[config.mk]
export PLATFORM = ihp-sg13g2
export DESIGN_NAME = a_buffer_loader
export DESIGN_NICKNAME = d
export VERILOG_FILES = /design/src/rtl/a_buffer_loader_pkg.sv /design/src/rtl/a_buffer_loader_word_unpacker.sv /design/src/rtl/a_buffer_loader.sv
export SDC_FILE = /design/constraint.sdc
export NUM_CORES = 1
export LEC_CHECK = 0
export ABC_CLOCK_PERIOD_IN_PS = 6770
export BUFFER_PORTS_ARGS = -buffer_cell sg13g2_buf_2
export CORE_MARGIN = 24
export CORE_UTILIZATION = 41
export DETAILED_ROUTE_END_ITERATION = 7
export RECOVER_POWER = 100
export SLEW_MARGIN = 20
export SYNTH_ARGS = -nofsm -noshare
export SYNTH_HDL_FRONTEND = slang
export SYNTH_SLANG_ARGS = --single-unit
[constraint.sdc]
create_clock -name clk -period 6.77 [get_ports clk]
set_input_delay 1.0155 -clock clk [delete_from_list [all_inputs] [get_ports clk]]
set_output_delay 1.0155 -clock clk [all_outputs]
set_load 0.05 [all_outputs]
[src/rtl/a_buffer_loader_pkg.sv]
// Shared definitions for the A-buffer loader: FSM encoding and word geometry.
package a_buffer_loader_pkg;

  typedef enum logic [2:0] {
    ST_IDLE,
    ST_READ,
    ST_LATCH,
    ST_UNPACK,
    ST_DONE
  } state_e;

  // Activations packed per BRAM word.
  function automatic int calc_apw(input int data_w, input int act_w);
    return data_w / act_w;
  endfunction

  // A word must hold a whole number of activations, and at least one.
  function automatic bit width_ok(input int data_w, input int act_w);
    return (act_w > 0) && (data_w >= act_w) && ((data_w % act_w) == 0);
  endfunction

endpackage

[src/rtl/a_buffer_loader_word_unpacker.sv]
// Holds one BRAM word and selects a single activation lane from it.
// While loading, the lane mux looks straight through to the incoming word so
// lane 0 can be registered downstream on the same edge the word is captured.
module word_unpacker
  import a_buffer_loader_pkg::*;
#(
  parameter int DATA_W = 32,
  parameter int ACT_W  = 8,
  parameter int LANE_W = 2
) (
  input  logic              clk,
  input  logic              reset,
  input  logic              load_i,
  input  logic [DATA_W-1:0] rdata_i,
  input  logic [LANE_W-1:0] lane_i,
  output logic [ACT_W-1:0]  lane_data_o
);

  localparam int APW = calc_apw(DATA_W, ACT_W);

  logic [DATA_W-1:0]           word_q;
  logic [APW-1:0][ACT_W-1:0]   lanes;

  // Word register, refreshed in the LATCH cycle.
  always_ff @(posedge clk) begin
    if (reset)       word_q <= '0;
    else if (load_i) word_q <= rdata_i;
  end

  // Lane mux over the word that will be held during the next UNPACK cycle.
  always_comb begin
    lanes       = load_i ? rdata_i : word_q;
    lane_data_o = lanes[lane_i];
  end

endmodule

[src/rtl/a_buffer_loader.sv]
// Copies activation rows from the PS-visible BRAM into the A-buffer row RAMs,
// one element per cycle, ahead of each systolic-array tile.
module a_buffer_loader
  import a_buffer_loader_pkg::*;
#(
  parameter int RAM_SIZE        = 1024,
  parameter int ADDR_WIDTH      = $clog2(RAM_SIZE),
  parameter int ARRAY_N         = 8,
  parameter int ACT_WIDTH       = 8,
  parameter int BRAM_ADDR_WIDTH = 15,
  parameter int BRAM_DATA_WIDTH = 32
) (
  input  logic                         clk,
  input  logic                         reset,
  input  logic                         start,
  input  logic [BRAM_ADDR_WIDTH-1:0]   src_base_addr,
  input  logic [BRAM_ADDR_WIDTH-1:0]   row_stride,
  input  logic [ADDR_WIDTH-1:0]        dst_base_addr,
  input  logic [$clog2(ARRAY_N):0]     num_rows,
  input  logic [ADDR_WIDTH:0]          num_cols,
  output logic                         bram_en,
  output logic [BRAM_ADDR_WIDTH-1:0]   bram_addr,
  input  logic [BRAM_DATA_WIDTH-1:0]   bram_rdata,
  output logic [ADDR_WIDTH-1:0]        bram_to_ram_w_addr,
  output logic [ARRAY_N-1:0]           bram_to_ram_w_en,
  output logic [ACT_WIDTH-1:0]         bram_to_ram_w_data,
  output logic                         busy,
  output logic                         done
);

  localparam int APW    = calc_apw(BRAM_DATA_WIDTH, ACT_WIDTH);
  localparam int LANE_W = (APW > 1) ? $clog2(APW) : 1;
  localparam int ROW_W  = $clog2(ARRAY_N) + 1;
  localparam int COL_W  = ADDR_WIDTH + 1;
  localparam int BAW    = BRAM_ADDR_WIDTH;

  if (!width_ok(BRAM_DATA_WIDTH, ACT_WIDTH)) begin : g_bad_width
    $error("BRAM_DATA_WIDTH must be an integer multiple of ACT_WIDTH");
  end

  state_e                state_q, state_d;
  logic [ROW_W-1:0]      row_q, row_d, nrows_q, nrows_d, nrows_clamp;
  logic [COL_W-1:0]      col_q, col_d, ncols_q, ncols_d, ncols_clamp;
  logic [LANE_W-1:0]     lane_q, lane_d;
  logic [BAW-1:0]        waddr_q, waddr_d, rowaddr_q, rowaddr_d, stride_q, stride_d;
  logic [ADDR_WIDTH-1:0] dst_q, dst_d;

  logic                  bram_en_q, bram_en_d, busy_q, busy_d, done_q, done_d;
  logic [BAW-1:0]        bram_addr_q, bram_addr_d;
  logic [ADDR_WIDTH-1:0] w_addr_q, w_addr_d;
  logic [ARRAY_N-1:0]    w_en_q, w_en_d;
  logic [ACT_WIDTH-1:0]  w_data_q, w_data_d, lane_data;
  logic                  last_col, last_row, last_lane, wr;

  word_unpacker #(
    .DATA_W (BRAM_DATA_WIDTH),
    .ACT_W  (ACT_WIDTH),
    .LANE_W (LANE_W)
  ) u_unpack (
    .clk         (clk),
    .reset       (reset),
    .load_i      (state_q == ST_LATCH),
    .rdata_i     (bram_rdata),
    .lane_i      (lane_d),
    .lane_data_o (lane_data)
  );

  // Sequencing: latch the job on start, then walk rows / words / lanes.
  always_comb begin
    state_d   = state_q;
    row_d     = row_q;
    col_d     = col_q;
    lane_d    = lane_q;
    waddr_d   = waddr_q;
    rowaddr_d = rowaddr_q;
    nrows_d   = nrows_q;
    ncols_d   = ncols_q;
    stride_d  = stride_q;
    dst_d     = dst_q;

    nrows_clamp = (num_rows > ROW_W'(ARRAY_N)) ? ROW_W'(ARRAY_N) : num_rows;
    ncols_clamp = (num_cols > COL_W'(RAM_SIZE)) ? COL_W'(RAM_SIZE) : num_cols;
    last_col    = (col_q == ncols_q - COL_W'(1));
    last_row    = (row_q == nrows_q - ROW_W'(1));
    last_lane   = (lane_q == LANE_W'(APW - 1));

    case (state_q)
      ST_IDLE: begin
        if (start) begin
          nrows_d   = nrows_clamp;
          ncols_d   = ncols_clamp;
          stride_d  = row_stride;
          dst_d     = dst_base_addr;
          row_d     = '0;
          col_d     = '0;
          lane_d    = '0;
          waddr_d   = src_base_addr;
          rowaddr_d = src_base_addr;
          state_d   = (nrows_clamp == '0 || ncols_clamp == '0) ? ST_DONE : ST_READ;
        end
      end
      ST_READ:  state_d = ST_LATCH;
      ST_LATCH: state_d = ST_UNPACK;
      ST_UNPACK: begin
        if (last_col) begin
          if (last_row) begin
            state_d = ST_DONE;
          end else begin
            row_d     = row_q + ROW_W'(1);
            col_d     = '0;
            lane_d    = '0;
            rowaddr_d = rowaddr_q + stride_q;
            waddr_d   = rowaddr_q + stride_q;
            state_d   = ST_READ;
          end
        end else begin
          col_d = col_q + COL_W'(1);
          if (last_lane) begin
            lane_d  = '0;
            waddr_d = waddr_q + BAW'(1);
            state_d = ST_READ;
          end else begin
            lane_d = lane_q + LANE_W'(1);
          end
        end
      end
      ST_DONE: state_d = ST_IDLE;
      default: state_d = ST_IDLE;
    endcase
  end

  // Outputs are registered from next-state values so they line up with the
  // state they belong to without any input-to-output combinational path.
  always_comb begin
    wr          = (state_d == ST_UNPACK);
    bram_en_d   = (state_d == ST_READ);
    bram_addr_d = bram_en_d ? waddr_d : '0;
    w_en_d      = wr ? (ARRAY_N'(1) << row_d) : '0;
    w_addr_d    = wr ? (dst_d + col_d[ADDR_WIDTH-1:0]) : '0;
    w_data_d    = wr ? lane_data : '0;
    busy_d      = (state_d != ST_IDLE);
    done_d      = (state_d == ST_DONE);
  end

  // State, counters and output registers.
  always_ff @(posedge clk) begin
    if (reset) begin
      state_q     <= ST_IDLE;
      row_q       <= '0;
      col_q       <= '0;
      lane_q      <= '0;
      waddr_q     <= '0;
      rowaddr_q   <= '0;
      nrows_q     <= '0;
      ncols_q     <= '0;
      stride_q    <= '0;
      dst_q       <= '0;
      bram_en_q   <= 1'b0;
      bram_addr_q <= '0;
      w_en_q      <= '0;
      w_addr_q    <= '0;
      w_data_q    <= '0;
      busy_q      <= 1'b0;
      done_q      <= 1'b0;
    end else begin
      state_q     <= state_d;
      row_q       <= row_d;
      col_q       <= col_d;
      lane_q      <= lane_d;
      waddr_q     <= waddr_d;
      rowaddr_q   <= rowaddr_d;
      nrows_q     <= nrows_d;
      ncols_q     <= ncols_d;
      stride_q    <= stride_d;
      dst_q       <= dst_d;
      bram_en_q   <= bram_en_d;
      bram_addr_q <= bram_addr_d;
      w_en_q      <= w_en_d;
      w_addr_q    <= w_addr_d;
      w_data_q    <= w_data_d;
      busy_q      <= busy_d;
      done_q      <= done_d;
    end
  end

  assign bram_en            = bram_en_q;
  assign bram_addr          = bram_addr_q;
  assign bram_to_ram_w_en   = w_en_q;
  assign bram_to_ram_w_addr = w_addr_q;
  assign bram_to_ram_w_data = w_data_q;
  assign busy               = busy_q;
  assign done               = done_q;

endmodule

After elaboration in Yosys (flattened, before gate mapping)
Cells that the tools add are included.
{"block": "totals", "in_bits": 90, "elab_cells": 92, "register_bits": 166}
{"block": "op_classes", "add_sub_neg": 8, "n_shift": 1, "magnitude_cmp": 3, "bitwise": 2, "eq_ne": 13, "muxes": 35, "reduce_logical": 11}
{"cell": "15-bit 2-to-1 mux", "n": 7}
{"cell": "15-bit one-hot mux with 2 select lines", "n": 2}
{"cell": "11-bit 2-to-1 mux", "n": 4}
{"cell": "32-bit 2-to-1 mux", "n": 1}
{"cell": "11-bit one-hot mux with 2 select lines", "n": 1}
{"cell": "10-bit 2-to-1 mux", "n": 2}
{"cell": "8-bit binary-select mux with 2-bit select", "n": 1}
{"cell": "4-bit 2-to-1 mux", "n": 4}
{"cell": "15-bit by 1-bit adder with 15-bit output (second input constant)", "n": 1}
{"cell": "15-bit adder", "n": 1}
{"cell": "3-bit 2-to-1 mux", "n": 5}
{"cell": "3-bit one-hot mux with 4 select lines", "n": 1}
{"cell": "11-bit by 1-bit adder with 11-bit output (second input constant)", "n": 1}
{"cell": "11-bit == test", "n": 1}
{"cell": "11-bit > comparator (second input constant)", "n": 1}
{"cell": "11-bit zero test", "n": 1}
{"cell": "11-bit by 1-bit subtractor with 11-bit output (second input constant)", "n": 1}
{"cell": "10-bit adder", "n": 1}
{"cell": "3-bit by 2-bit == test with 1-bit output (second input constant)", "n": 3}
{"cell": "2-bit 2-to-1 mux", "n": 4}
{"cell": "8-bit 2-to-1 mux", "n": 1}
{"cell": "4-bit one-hot mux with 2 select lines", "n": 1}
{"cell": "1-bit by 4-bit << shifter with 8-bit output (first input constant)", "n": 1}
{"cell": "3-bit by 1-bit == test with 1-bit output (second input constant)", "n": 2}
{"cell": "other kinds (21)", "n": 25}

Longest topological paths before layout
Gate-level depths: netlist (run 1).
{"block": "logic_depth", "ltp_word": 10, "ltp_mapped": 18, "ltp_nobuf": 14}

By module
Synthesis (run 1) repeated with hierarchy kept, for this count alone.
{"block": "hier_totals", "hier_cells": 1105, "area_unflattened_um2": 17611.6}
{"module": "a_buffer_loader", "seq_area_each_um2": 6515.5, "cells_each": 990, "n_inst": 1, "area_per_inst_um2": 14630.5}
{"module": "word_unpacker", "seq_area_each_um2": 1567.6, "cells_each": 115, "n_inst": 1, "area_per_inst_um2": 2981.1}

Least setup slack after synthesis (run 1)
No wires, ideal clock.
{"block": "synth_timing", "path_kind": "in2reg", "startpoint": "in start", "endpoint": "reg w_addr_q[9] (netlist: bram_to_ram_w_addr[9])", "cell_stages": 15, "t_required_ps": 6648, "path_buffers": 2, "t_arrival_ps": 2828, "path_slack_ps": 3821, "setup_ps": 122, "path_cell_list": "inv_1 nor4_2 nor2_1 and2_1 nor4_1 o21ai_1 a21o_1 buf_4 a22oi_1 nand4_1 nand3_1 buf_4 nor3_1 nor4_2 mux2_1"}
{"block": "synth_between", "elab_chain_len": 5}
{"element": "from (decl)", "line_no": "a_buffer_loader.sv:15", "text": "input logic start,"}
{"element": "parallel branches: the longest is 5 deep, another holds 10-bit adder"}
{"element": "to (signal assigned)", "line_no": "a_buffer_loader.sv:179", "text": "w_addr_q <= w_addr_d;"}
{"element": "to (decl)", "line_no": "a_buffer_loader.sv:50", "text": "logic [ADDR_WIDTH-1:0] w_addr_q, w_addr_d;"}
Parallel ways; which one is timed is not known. The select of a mux whose other input is x is not followed.
A chain may end at the register's enable or synchronous reset.

Worst setup path in the final report (run 1)
Ends and elaborated chain as after synthesis.

==> results of run 1 <==
==> cell families (layout without fill, tap and decap cells) <==
group / count (synthesis) / after routing / share of synthesized area, %
buffers and inverters: 113 / 287 / 4.87
XOR/XNOR: 59 / 59 / 4.91
other: 1 / 165 / 0.0416
AND/OR/NAND/NOR: 513 / 513 / 25.1
multiplexers: 26 / 26 / 4.55
AO/OA/AOI/OAI: 246 / 246 / 14.2
flip-flops: 165 / 165 / 46.3
==> power breakdown <==
part           total [W]  internal [W]  switching [W]
sequential       0.00141       0.00139      0.0000256
combinational   0.000266      0.000107       0.000158
clock            0.00103      0.000703       0.000330
total            0.00271       0.00220       0.000514
==> state kept, by name, summed over array words and instances (netlist names) <==
signal / flops
u_unpack.word_q: 32
bram_addr: 15
rowaddr_q: 15
stride_q: 15
waddr_q: 15
col_q: 11
ncols_q: 11
bram_to_ram_w_addr: 10
dst_q: 10
bram_to_ram_w_data: 8
bram_to_ram_w_en: 8
nrows_q: 4
row_q: 4
state_q: 3
lane_q: 2
bram_en: 1
busy: 1
==> worst register-to-register path, delay by kind of cell (launching register included) <==
family / cells / stage delay (ns)
compound gates: 6 / 1.28
simple gates: 6 / 1.19
mux: 2 / 0.40
flops: 1 / 0.22
==> per-layer routing <==
metal   vias to the layer above  global-route usage, %  part of all wire, %
Metal1                     4496                      -                    -
Metal2                     3877                   18.3                   50
Metal3                      179                   12.9                   47
Metal4                        4                      0                  2.9
Metal5                        -                      0                0.024
==> worst max path at each step <==
stage,from,endpoint,slack [ns],cells past startpoint
2_1_floorplan,start,bram_to_ram_w_addr[9],3.82,15
3_3_place_gp,start,bram_to_ram_w_addr[9],3.50,14
3_5_place_dp,start,bram_to_ram_w_addr[9],3.39,14
4_1_cts,ncols_q[0],bram_to_ram_w_addr[9],3.76,14
5_1_grt,start,bram_to_ram_w_addr[9],3.12,14
6_report,start,bram_to_ram_w_addr[9],3.39,14
==> through the flow <==
step                      area, um2  std cells  hold slack (ns)  power [W]  util (%)
final                         21100       1461            0.298    0.00271      51.1
after global routing          21100       1461            0.320    0.00280      51.1
after CTS                     21200       1461            0.298    0.00273      51.4
after detailed placement      19700       1407            0.291    0.00169      47.7
after global placement        19700       1407            0.286    0.00169      47.7
after floorplan               18600       1287            0.277    0.00161         -
==> area by class of cell <==
| cell class | count | area (um2) |
|---|---|---|
| clock buffers | 49 | 1500 |
| fillers | 2379 | 20200 |
| clock inverters | 5 | 27.2 |
| tie cells | 165 | 1200 |
| inverters | 20 | 109 |
| multi-input cells | 844 | 8450 |
| repair buffers | 213 | 1700 |
| flip-flops and latches | 165 | 8080 |
==> cell usage in the layout (no fill, tap or decap), drive strengths merged, types with 15 or more instances in the layout <==
master  netlist  final
nand3        21     21
nand2b       24     24
xor2         21     21
a22oi        25     25
inv          20     25
a21o         21     21
and2         37     37
nor2        124    124
nor4         17     17
mux4         16     16
a21oi       136    136
o21ai        41     41
nand3b       19     19
dfrbpq      165    165
tiehi         1    165
nand2       178    178
nor3         28     28
xnor2        38     38
buf          93    262
nor2b        24     24
or2          15     15
a221oi       23     23
==> summary.md, run 1 <==
| Metric | Value |
|---|---|
| Hold/Removal Path Class | reg2reg |
| Max_slew headroom | around three quarters |
| Reg-to-Reg End | bram_to_ram_w_addr[9] |
| CP Max Fanout | 8 |
| Max incr delay on CP | 0.52 ns |
| DRC errors left | 0 |
| Die span in y | roughly 250 um |
| Hold Vio Cnt, Final | 0 |
| Largest net degree at the start of global routing | 17 |
| Wl on Metal2 | about 19000 um |
| Hold Buf Count CTS | 0 |
| Yosys warnings | 1 |
| Failing checks | fanout limit |
| CP Class | in2reg |
| DR WL Metal3 | around 18000 um |
| Total setup buffers inserted after CTS | 0 |
| Most used cell, CP | nor4_1 |
| Crit-path leading delay family | simple AND/OR/NAND/NOR gates |
| Setup slack at placement | about 3.4 ns |
| Unrepaired setup endpoints after global routing | no |
| Maxcap violations | 0 |
| Synthesis-stage register bit count | 165 |
| R2R setup slack | approximately 3.6 ns |
| Crit path required time | around 7.0 ns |
| Critical path's slowest cell | nor4_1 |
| Die X | 254 um |
| Final wirelength | around 38000 um |
| Core ar. | approximately 41000 um2 |
| Worst path setup slack after routing | around 3.4 ns |
| Routability cong. | ~0.52 |
| Register area share after synthesis | between 40% and 50% |
| Antenna Violating Nets Remaining | 0 |
| Number of CTS-inserted buffers | just under 50 |
| Hold Path Sink | u_unpack.word_q[16] |
| Clk_skew | ~0.0064 ns |
| Synth top cells by count | nand2_1, dfrbpq_1, a21oi_1 |
| HP Start | u_unpack.word_q[16] |
| Later-pin clock latency in the skew report | about 0.37 ns |
| Status | finished, violations left |
| P&R area growth vs syn | 20.8% |
| Slew @ Worst Pin | about 0.65 ns |
| Area leader, netlist | dfrbpq_1 |
| CTS resizes | 0 |
| Clock buffer depth | 3 |
| Setup Viol. Count Final | 0 |
| WL/cell | 25.9 um |
| Worst EP arrival | around 3.6 ns |
| Mapped Cells | about 1100 |
| Initial Util | around 42% |
| Share of post-route cells with drive strength above 1 | under 10% |
| Final min period | 3.38 ns |
| Drt pass-1 iters | 5 |
| Iteration-0 DRC Markers | approximately 550 |
| Critical path buffer and inverter count | 2 |
| Fmax | a little under 300 MHz |
| Vias in the first global route | roughly 8600 |
| Maximum VDD drop | between 2 and 3 mV |
| Synth Flop Type | dfrbpq_1 |
| Synth cell types | 37 |
| Avg Cell Area, Syn | approximately 16 um2 |
| Top-count cell post-synth | nand2_1 |
| First-pass GRT wire length | 57800 um |
| GR Overflow Total | 0 |
| Clk slew on worst S/H paths | approximately 0.03 ns |
| Diode count | 0 |
| Root Buffer | buf_8 |
| Max-slew violations | 0 |
| Critical path cell sequence | buf_1, inv_1, nor4_1, nor2_1, and2_1, nor4_1, o21ai_1, a21o_1, a22oi_1, nand4_1, nand3_1, a221oi_1, nor4_1, mux2_1 |
| CP startpoint kind | primary input |
| Period utilization | 50.0% |
| Top cells by area, synth | dfrbpq_1, nand2_1, a21oi_1 |
| H-Tree Depth | 5 |
| Reg2reg start | ncols_q[0] |
| Max-fanout violation count | 1 |
| Port Buf Inserts | approximately 130 |
| Routed wl Metal4 | 1080 um |
| CTS sink count | 165 |
| Post-Syn Area | roughly 17000 um2 |
| Crit. End Element | flop |
| Synth top area share | 46.3% |
| Number of I/O pins | about 130 |
| Nets@finish | roughly 1500 |
| Setup TNS | 0 ns |
| Rows | 53 |
| FF-to-FF path depth | 14 |
| Leak pwr | between 1000 and 1500 nW |
| Vias | about 8600 |
| CTS tree | done |
| Pwr dens | 129 nW/um2 |
| Antenna violations before repair | 0 |
| Num tapcells | 0 |
| DR vias/cell | approximately 5.9 |
| WHS Path Cells | 2 |
| GRT Total Usage | roughly 7.7% |
| DP HPWL | about 30000 um |
| DIE AREA | between 60000 and 70000 um2 |
(Power assumes the default switching activity.)
==> run 2: changes to the inputs <==
--- a/config.mk
+++ b/config.mk
@@ -5,7 +5,8 @@
 export SDC_FILE = /design/constraint.sdc
 export NUM_CORES = 1
 export LEC_CHECK = 0
-export ABC_CLOCK_PERIOD_IN_PS = 6770
+export ABC_AREA = 1
+export ABC_CLOCK_PERIOD_IN_PS = 3200
 export BUFFER_PORTS_ARGS = -buffer_cell sg13g2_buf_2
 export CORE_MARGIN = 24
 export CORE_UTILIZATION = 41
==> constraint.sdc (replaced) <==
create_clock -name clk -period 3.2 [get_ports clk]
set_input_delay 0.48 -clock clk [delete_from_list [all_inputs] [get_ports clk]]
set_output_delay 0.48 -clock clk [all_outputs]
set_load 0.05 [all_outputs]
==> summary.md, run 2 <==
| Metric | Value |
|---|---|
| Initial Util | a little over two fifths |
| CP startpoint kind | flop |
| Maximum VDD drop | roughly 5.9 mV |
| Synth top area share | 50.5% |
| CTS tree | done |
| Fmax | approximately 350 MHz |
| DR WL Metal3 | 14900 um |
| Most used cell, CP | nand2_2 |
| Top Layer Used | Metal5 |
| DP HPWL | 27300 um |
| Slew @ Worst Pin | 0.389 ns |
| Placed Area | 18500 um2 |
| Number of CTS-inserted buffers | 49 |
| Setup Viol. Count Final | 0 |
| DRC errors left | 0 |
| Final wirelength | between 30000 and 40000 um |
| Period utilization | roughly nine tenths |
| WL/cell | between 20 and 25 um |
| Unrepaired setup endpoints after global routing | no |
| Routability cong. | between 0.5 and 0.6 |
| CP Max Fanout | 8 |
| Fin area | around 20000 um2 |
| Setup TNS | 0 ns |
| Crit path required time | roughly 3.4 ns |
| Crit. End Element | flop |
| Later-pin clock latency in the skew report | between 0.3 and 0.4 ns |
| Maxcap violations | 0 |
| Final min period | approximately 2.9 ns |
| Pwr Total | roughly 0.0059 W |
| Share of post-route cells with drive strength above 1 | around 13% |
| Top-count cell post-synth | dfrbpq_1 |
| Synthesis-stage register bit count | 165 |
| Top cells by area, synth | dfrbpq_1, o21ai_1, nor2_1 |
| Critical path's slowest cell | dfrbpq_1 |
| GR Overflow Total | 0 |
| Mapped Cells | 1096 |
| Clock buffer depth | 3 |
| Max reg flops | 32 |
| Antenna violations before repair | 0 |
| Clk slew on worst S/H paths | approximately 0.03 ns |
| Status | finished, violations left |
| Wl on Metal2 | approximately 18000 um |
| Post-Syn Area | between 15000 and 20000 um2 |
| Root Buffer | buf_8 |
| Iteration-0 DRC Markers | around 350 |
| Pwr dens | 295 nW/um2 |
| Max-slew violations | 0 |
| Number of I/O pins | roughly 130 |
| Diode count | 0 |
| Failing checks | fanout limit |
| CP Class | reg2reg |
| Max_slew headroom | between 80% and 90% |
| Hold/Removal Path Class | reg2reg |
| Hold Vio Cnt, Final | 0 |
| Synth top cells by count | dfrbpq_1, nor2_1, nand2_1 |
| Commonest cells after routing, fill and taps aside | dfrbpq_1, tiehi, nor2_1 |
| H-Tree Depth | 5 |
| Synth cell types | 29 |
| CTS sink count | approximately 170 |
| Avg Cell Area, Syn | 14.6 um2 |
| Rows | 51 |
| Synth Flop Type | dfrbpq_1 |
| First-pass GRT wire length | about 53000 um |
| DR vias/cell | ~5.3 |
| Largest net degree at the start of global routing | 17 |
| Vias in the first global route | around 8100 |
| Area leader, netlist | dfrbpq_1 |
| Antenna Violating Nets Remaining | 0 |
| P&R area growth vs syn | 24.9% |
| Register area share after synthesis | 50.5% |
| Max incr delay on CP | 0.21 ns |
| Port Buf Inserts | around 130 |
| Vias | 7785 |
| Core ar. | roughly 38000 um2 |
| Worst EP arrival | about 3.1 ns |
| Nets@finish | around 1600 |
| DIE AREA | around 60000 um2 |
| Die span in y | between 200 and 250 um |
| Yosys warnings | 1 |
| Leak pwr | 1220 nW |
| Num tapcells | 0 |
| Routed wl Metal4 | approximately 660 um |
| Max-fanout violation count | 1 |
| Clk_skew | between 0.007 and 0.008 ns |
| Most flops, register | u_unpack.word_q |
| Drt pass-1 iters | 4 |
| Die X | 246 um |
| GRT Total Usage | 7.41% |
-- run 2: worst paths after layout --
kind                                  start               endpoint  slack, ns  cells after the start
worst max-delay path             ncols_q[1]  bram_to_ram_w_addr[9]       0.31                     30
worst max register to register   ncols_q[1]  bram_to_ram_w_addr[9]       0.31                     30
worst min register to register  stride_q[7]            stride_q[7]       0.30                      2
worst min-delay path            stride_q[7]            stride_q[7]       0.30                      2
-- run 2: area by class of cell --
type,instances,area [um2]
Sequential cell,165,8080
Fill cell,2251,18000
Clock inverter,5,27.2
Inverter,107,595
Timing Repair Buffer,204,1640
Tie cell,165,1200
Multi-Input combinational cell,772,6940
Clock buffer,49,1500
-- run 2: cells by family (layout without fill, tap and decap cells) --
| family | count (synthesis) | in the layout | synth area share, % |
|---|---|---|---|
| AO/OA/AOI/OAI | 257 | 257 | 15.3 |
| XOR/XNOR | 41 | 41 | 3.72 |
| buffers and inverters | 158 | 365 | 6.05 |
| flip-flops | 165 | 165 | 50.5 |
| multiplexers | 1 | 1 | 0.113 |
| other | 1 | 165 | 0.0454 |
| AND/OR/NAND/NOR | 473 | 473 | 24.2 |
-- run 2: critical path: cells and delay by family, from the launching register on --
kind	cells	cell delay, ns
and+or+nand+nor	27	2.17
DFF	1	0.21
xor gates and xnor gates	1	0.13
AOI/OAI and AO/OA	2	0.24
-- run 2: report_power, final --
group          switching (W)  internal [W]  total, W
combinational       0.000429      0.000234  0.000663
sequential         0.0000487       0.00301   0.00306
clock               0.000692       0.00149   0.00218
total                0.00117       0.00473   0.00590
-- run 2: through the flow --
step	cells	hold WS (ns)	util [%]	setup slack (ns)
2_1_floorplan	1260	0.275	-	0.655
3_3_place_gp	1409	0.294	48.7	0.407
3_5_place_dp	1409	0.298	48.7	0.250
4_1_cts	1463	0.275	52.7	0.241
5_1_grt	1467	0.275	52.6	0.00583
6_report	1467	0.301	52.6	0.308
-- run 2: per-layer routing --
layer	up-vias	GRT usage, %
Metal5	-	0
Metal4	4	0.121
Metal3	125	11.9
Metal2	3397	18.3
Metal1	4259	-
-- run 2: timing repair --
| item | 4_1_cts | 5_1_grt |
|---|---|---|
| gates resized for setup | 0 | 1 |
| endpoints found under the setup margin | 0 | 6 |
| setup buffers | 0 | 4 |
| hold buffers | 0 | 0 |
==> run 3: changes to the inputs <==
--- a/config.mk
+++ b/config.mk
@@ -12,6 +12,7 @@
 export CORE_UTILIZATION = 41
 export DETAILED_ROUTE_END_ITERATION = 7
 export RECOVER_POWER = 100
+export REMOVE_ABC_BUFFERS = 1
 export SLEW_MARGIN = 20
 export SYNTH_ARGS = -nofsm -noshare
 export SYNTH_HDL_FRONTEND = slang
==> summary.md, run 3 (same netlist as run 2, synthesis figures left out) <==
| Metric | Value |
|---|---|
| Number of I/O pins | roughly 130 |
| Antenna Violating Nets Remaining | 0 |
| Crit path depth | 22 |
| Most flops, register | u_unpack.word_q |
| Leak pwr | between 1000 and 1500 nW |
| Iteration-0 DRC Markers | roughly 330 |
| Antenna violations before repair | 0 |
| Critical path cell sequence | nor2_2, nand3_1, nor3_2, nand3_1, nand2_2, nand2_2, xnor2_1, nand2_2, nand3_1, nand2b_1, nand2b_1, nor2_1, nand2_1, nor2_2, nand3b_1, o21ai_1, xnor2_1, nand2_2, nand2_2, nand2_2, nand3_1, a21oi_2 |
| Number of CTS-inserted buffers | 49 |
| Rows | between 50 and 60 |
| Crit-path leading delay family | simple AND/OR/NAND/NOR gates |
| Crit. End Element | flop |
| Max-fanout violation count | 1 |
| Maximum VDD drop | between 8 and 9 mV |
| Period utilization | between 90% and 100% |
| CP Class | reg2reg |
| Unrepaired setup endpoints after global routing | yes |
| CTS tree | done |
| Hold Vio Cnt, Final | 0 |
| Vias in the first global route | around 8300 |
| Largest net degree at the start of global routing | 17 |
| Critical path's slowest cell | nand3_1 |
| Max_slew headroom | 80.6% |
| FF-to-FF path depth | 22 |
| WHS Path Cells | 2 |
| Vias | a little under 8000 |
| WL/cell | roughly 23 um |
| Worst EP arrival | 3.22 ns |
| Max-slew violations | 0 |
| First-pass GRT wire length | 53100 um |
| Clk slew on worst S/H paths | ~0.020 ns |
| DP HPWL | about 27000 um |
| Setup slack at placement | roughly 0.25 ns |
| Core ar. | 38000 um2 |
| Final min period | 2.98 ns |
| Crit path required time | 3.44 ns |
| Failing checks | fanout limit |
| Root Buffer | buf_8 |
| DIE AREA | 60300 um2 |
| Maxcap violations | 0 |
| Later-pin clock latency in the skew report | about 0.38 ns |
| CP startpoint kind | flop |
| R2R setup slack | 0.22 ns |
| Setup Viol. Count Final | 0 |
| Reg2reg start | ncols_q[1] |
| Commonest cells after routing, fill and taps aside | dfrbpq_1, tiehi, nor2_1 |
| Die span in y | roughly 250 um |
| CP Max Fanout | 8 |
| GRT Total Usage | under 10% |
| Num tapcells | 0 |
| Max reg flops | 32 |
| Setup TNS | 0 ns |
| Crit path capture | bram_to_ram_w_addr[9] |
| H-Tree Depth | 5 |
| Status | finished, violations left |
| Hold/Removal Path Class | reg2reg |
| GR Overflow Total | 0 |
| Pwr dens | roughly 290 nW/um2 |
| Die X | roughly 250 um |
| P&R area growth vs syn | 25.2% |
| Reg-to-Reg End | bram_to_ram_w_addr[9] |
| Critical path buffer and inverter count | 0 |
| Crit path launch | ncols_q[1] |
| Most used cell, CP | nand2_2 |
| Slew @ Worst Pin | ~0.5 ns |
| Drt pass-1 iters | 4 |
| Worst path setup slack after routing | around 0.22 ns |
| DR vias/cell | 5.29 |
| Max incr delay on CP | about 0.23 ns |
| Clock buffer depth | 3 |
| Pwr Total | between 0.005 and 0.006 W |
| CTS sink count | 165 |
| Port Buf Inserts | between 100 and 150 |
| Hold Buf Count CTS | 0 |
| Final core occ | between 50% and 60% |
| Share of post-route cells with drive strength above 1 | between 10% and 20% |
| Routability cong. | 0.533 |
| Clk_skew | 0.0103 ns |
| DRC errors left | 0 |
| Initial Util | 42.1% |
| Diode count | 0 |
| Fmax | approximately 340 MHz |
| Final wirelength | roughly 33000 um |
| Nets@finish | 1558 |
==> run 3: cell types whose count changed in the layout (fill, tap and decap cells not counted) <==
cell and delta:
buf_1 +4, nor2_1 -2, nor2_2 +2, inv_1 -1, inv_2 +1
==> run 3: stage by stage <==
stage | hold slack (ns) | cells | instance area, um2
after detailed placement | 0.297 | 1414 | 18600
after CTS | 0.275 | 1468 | 20100
after global routing | 0.242 | 1471 | 20000
final | 0.297 | 1471 | 20000
after floorplan | 0.277 | 1209 | 16800
after global placement | 0.290 | 1414 | 18600
==> run 3: worst min path at each step <==
stage,end,slack [ns],start
final,stride_q[7],0.30,stride_q[7]
after global routing,nrows_q[1],0.24,num_rows[1]
after CTS,nrows_q[2],0.27,num_rows[2]
after detailed placement,stride_q[11],0.30,stride_q[11]
after global placement,stride_q[14],0.29,stride_q[14]
after floorplan,stride_q[14],0.28,stride_q[14]
==> run 3: layout make-up <==
cell class / instances / area [um2]
multi-input cells: 772 / 6940
clock inverters: 5 / 27.2
inverters: 107 / 597
fillers: 2257 / 18000
clock buffers: 49 / 1500
repair buffers: 208 / 1670
tie cells: 165 / 1200
flip-flops and latches: 165 / 8080
==> run 3: timing repair <==
action	CTS	global route
setup buffers	0	3
setup endpoints to repair	0	12
resized for setup	0	1
==> run 3: power by group <==
part	internal [W]	switching (W)
registers	0.00301	0.0000479
clock network	0.00149	0.000693
logic	0.000236	0.000428
==> run 3: tightest hold or removal path, delay by kind of cell, from the launching register on <==
kind / cells / cell delay [ns]
DFF: 1 / 0.18
AOI/OAI and AO/OA: 1 / 0.05
buffers and inverters: 1 / 0.03
==> run 3: per-layer routing <==
layer   wire [um]  global-route usage [%]  vias to the layer above
Metal5          0                       0                        -
Metal4        626                   0.128                        0
Metal3      15400                    12.6                      104
Metal2      17500                    17.5                     3390
Metal1          -                       -                     4281
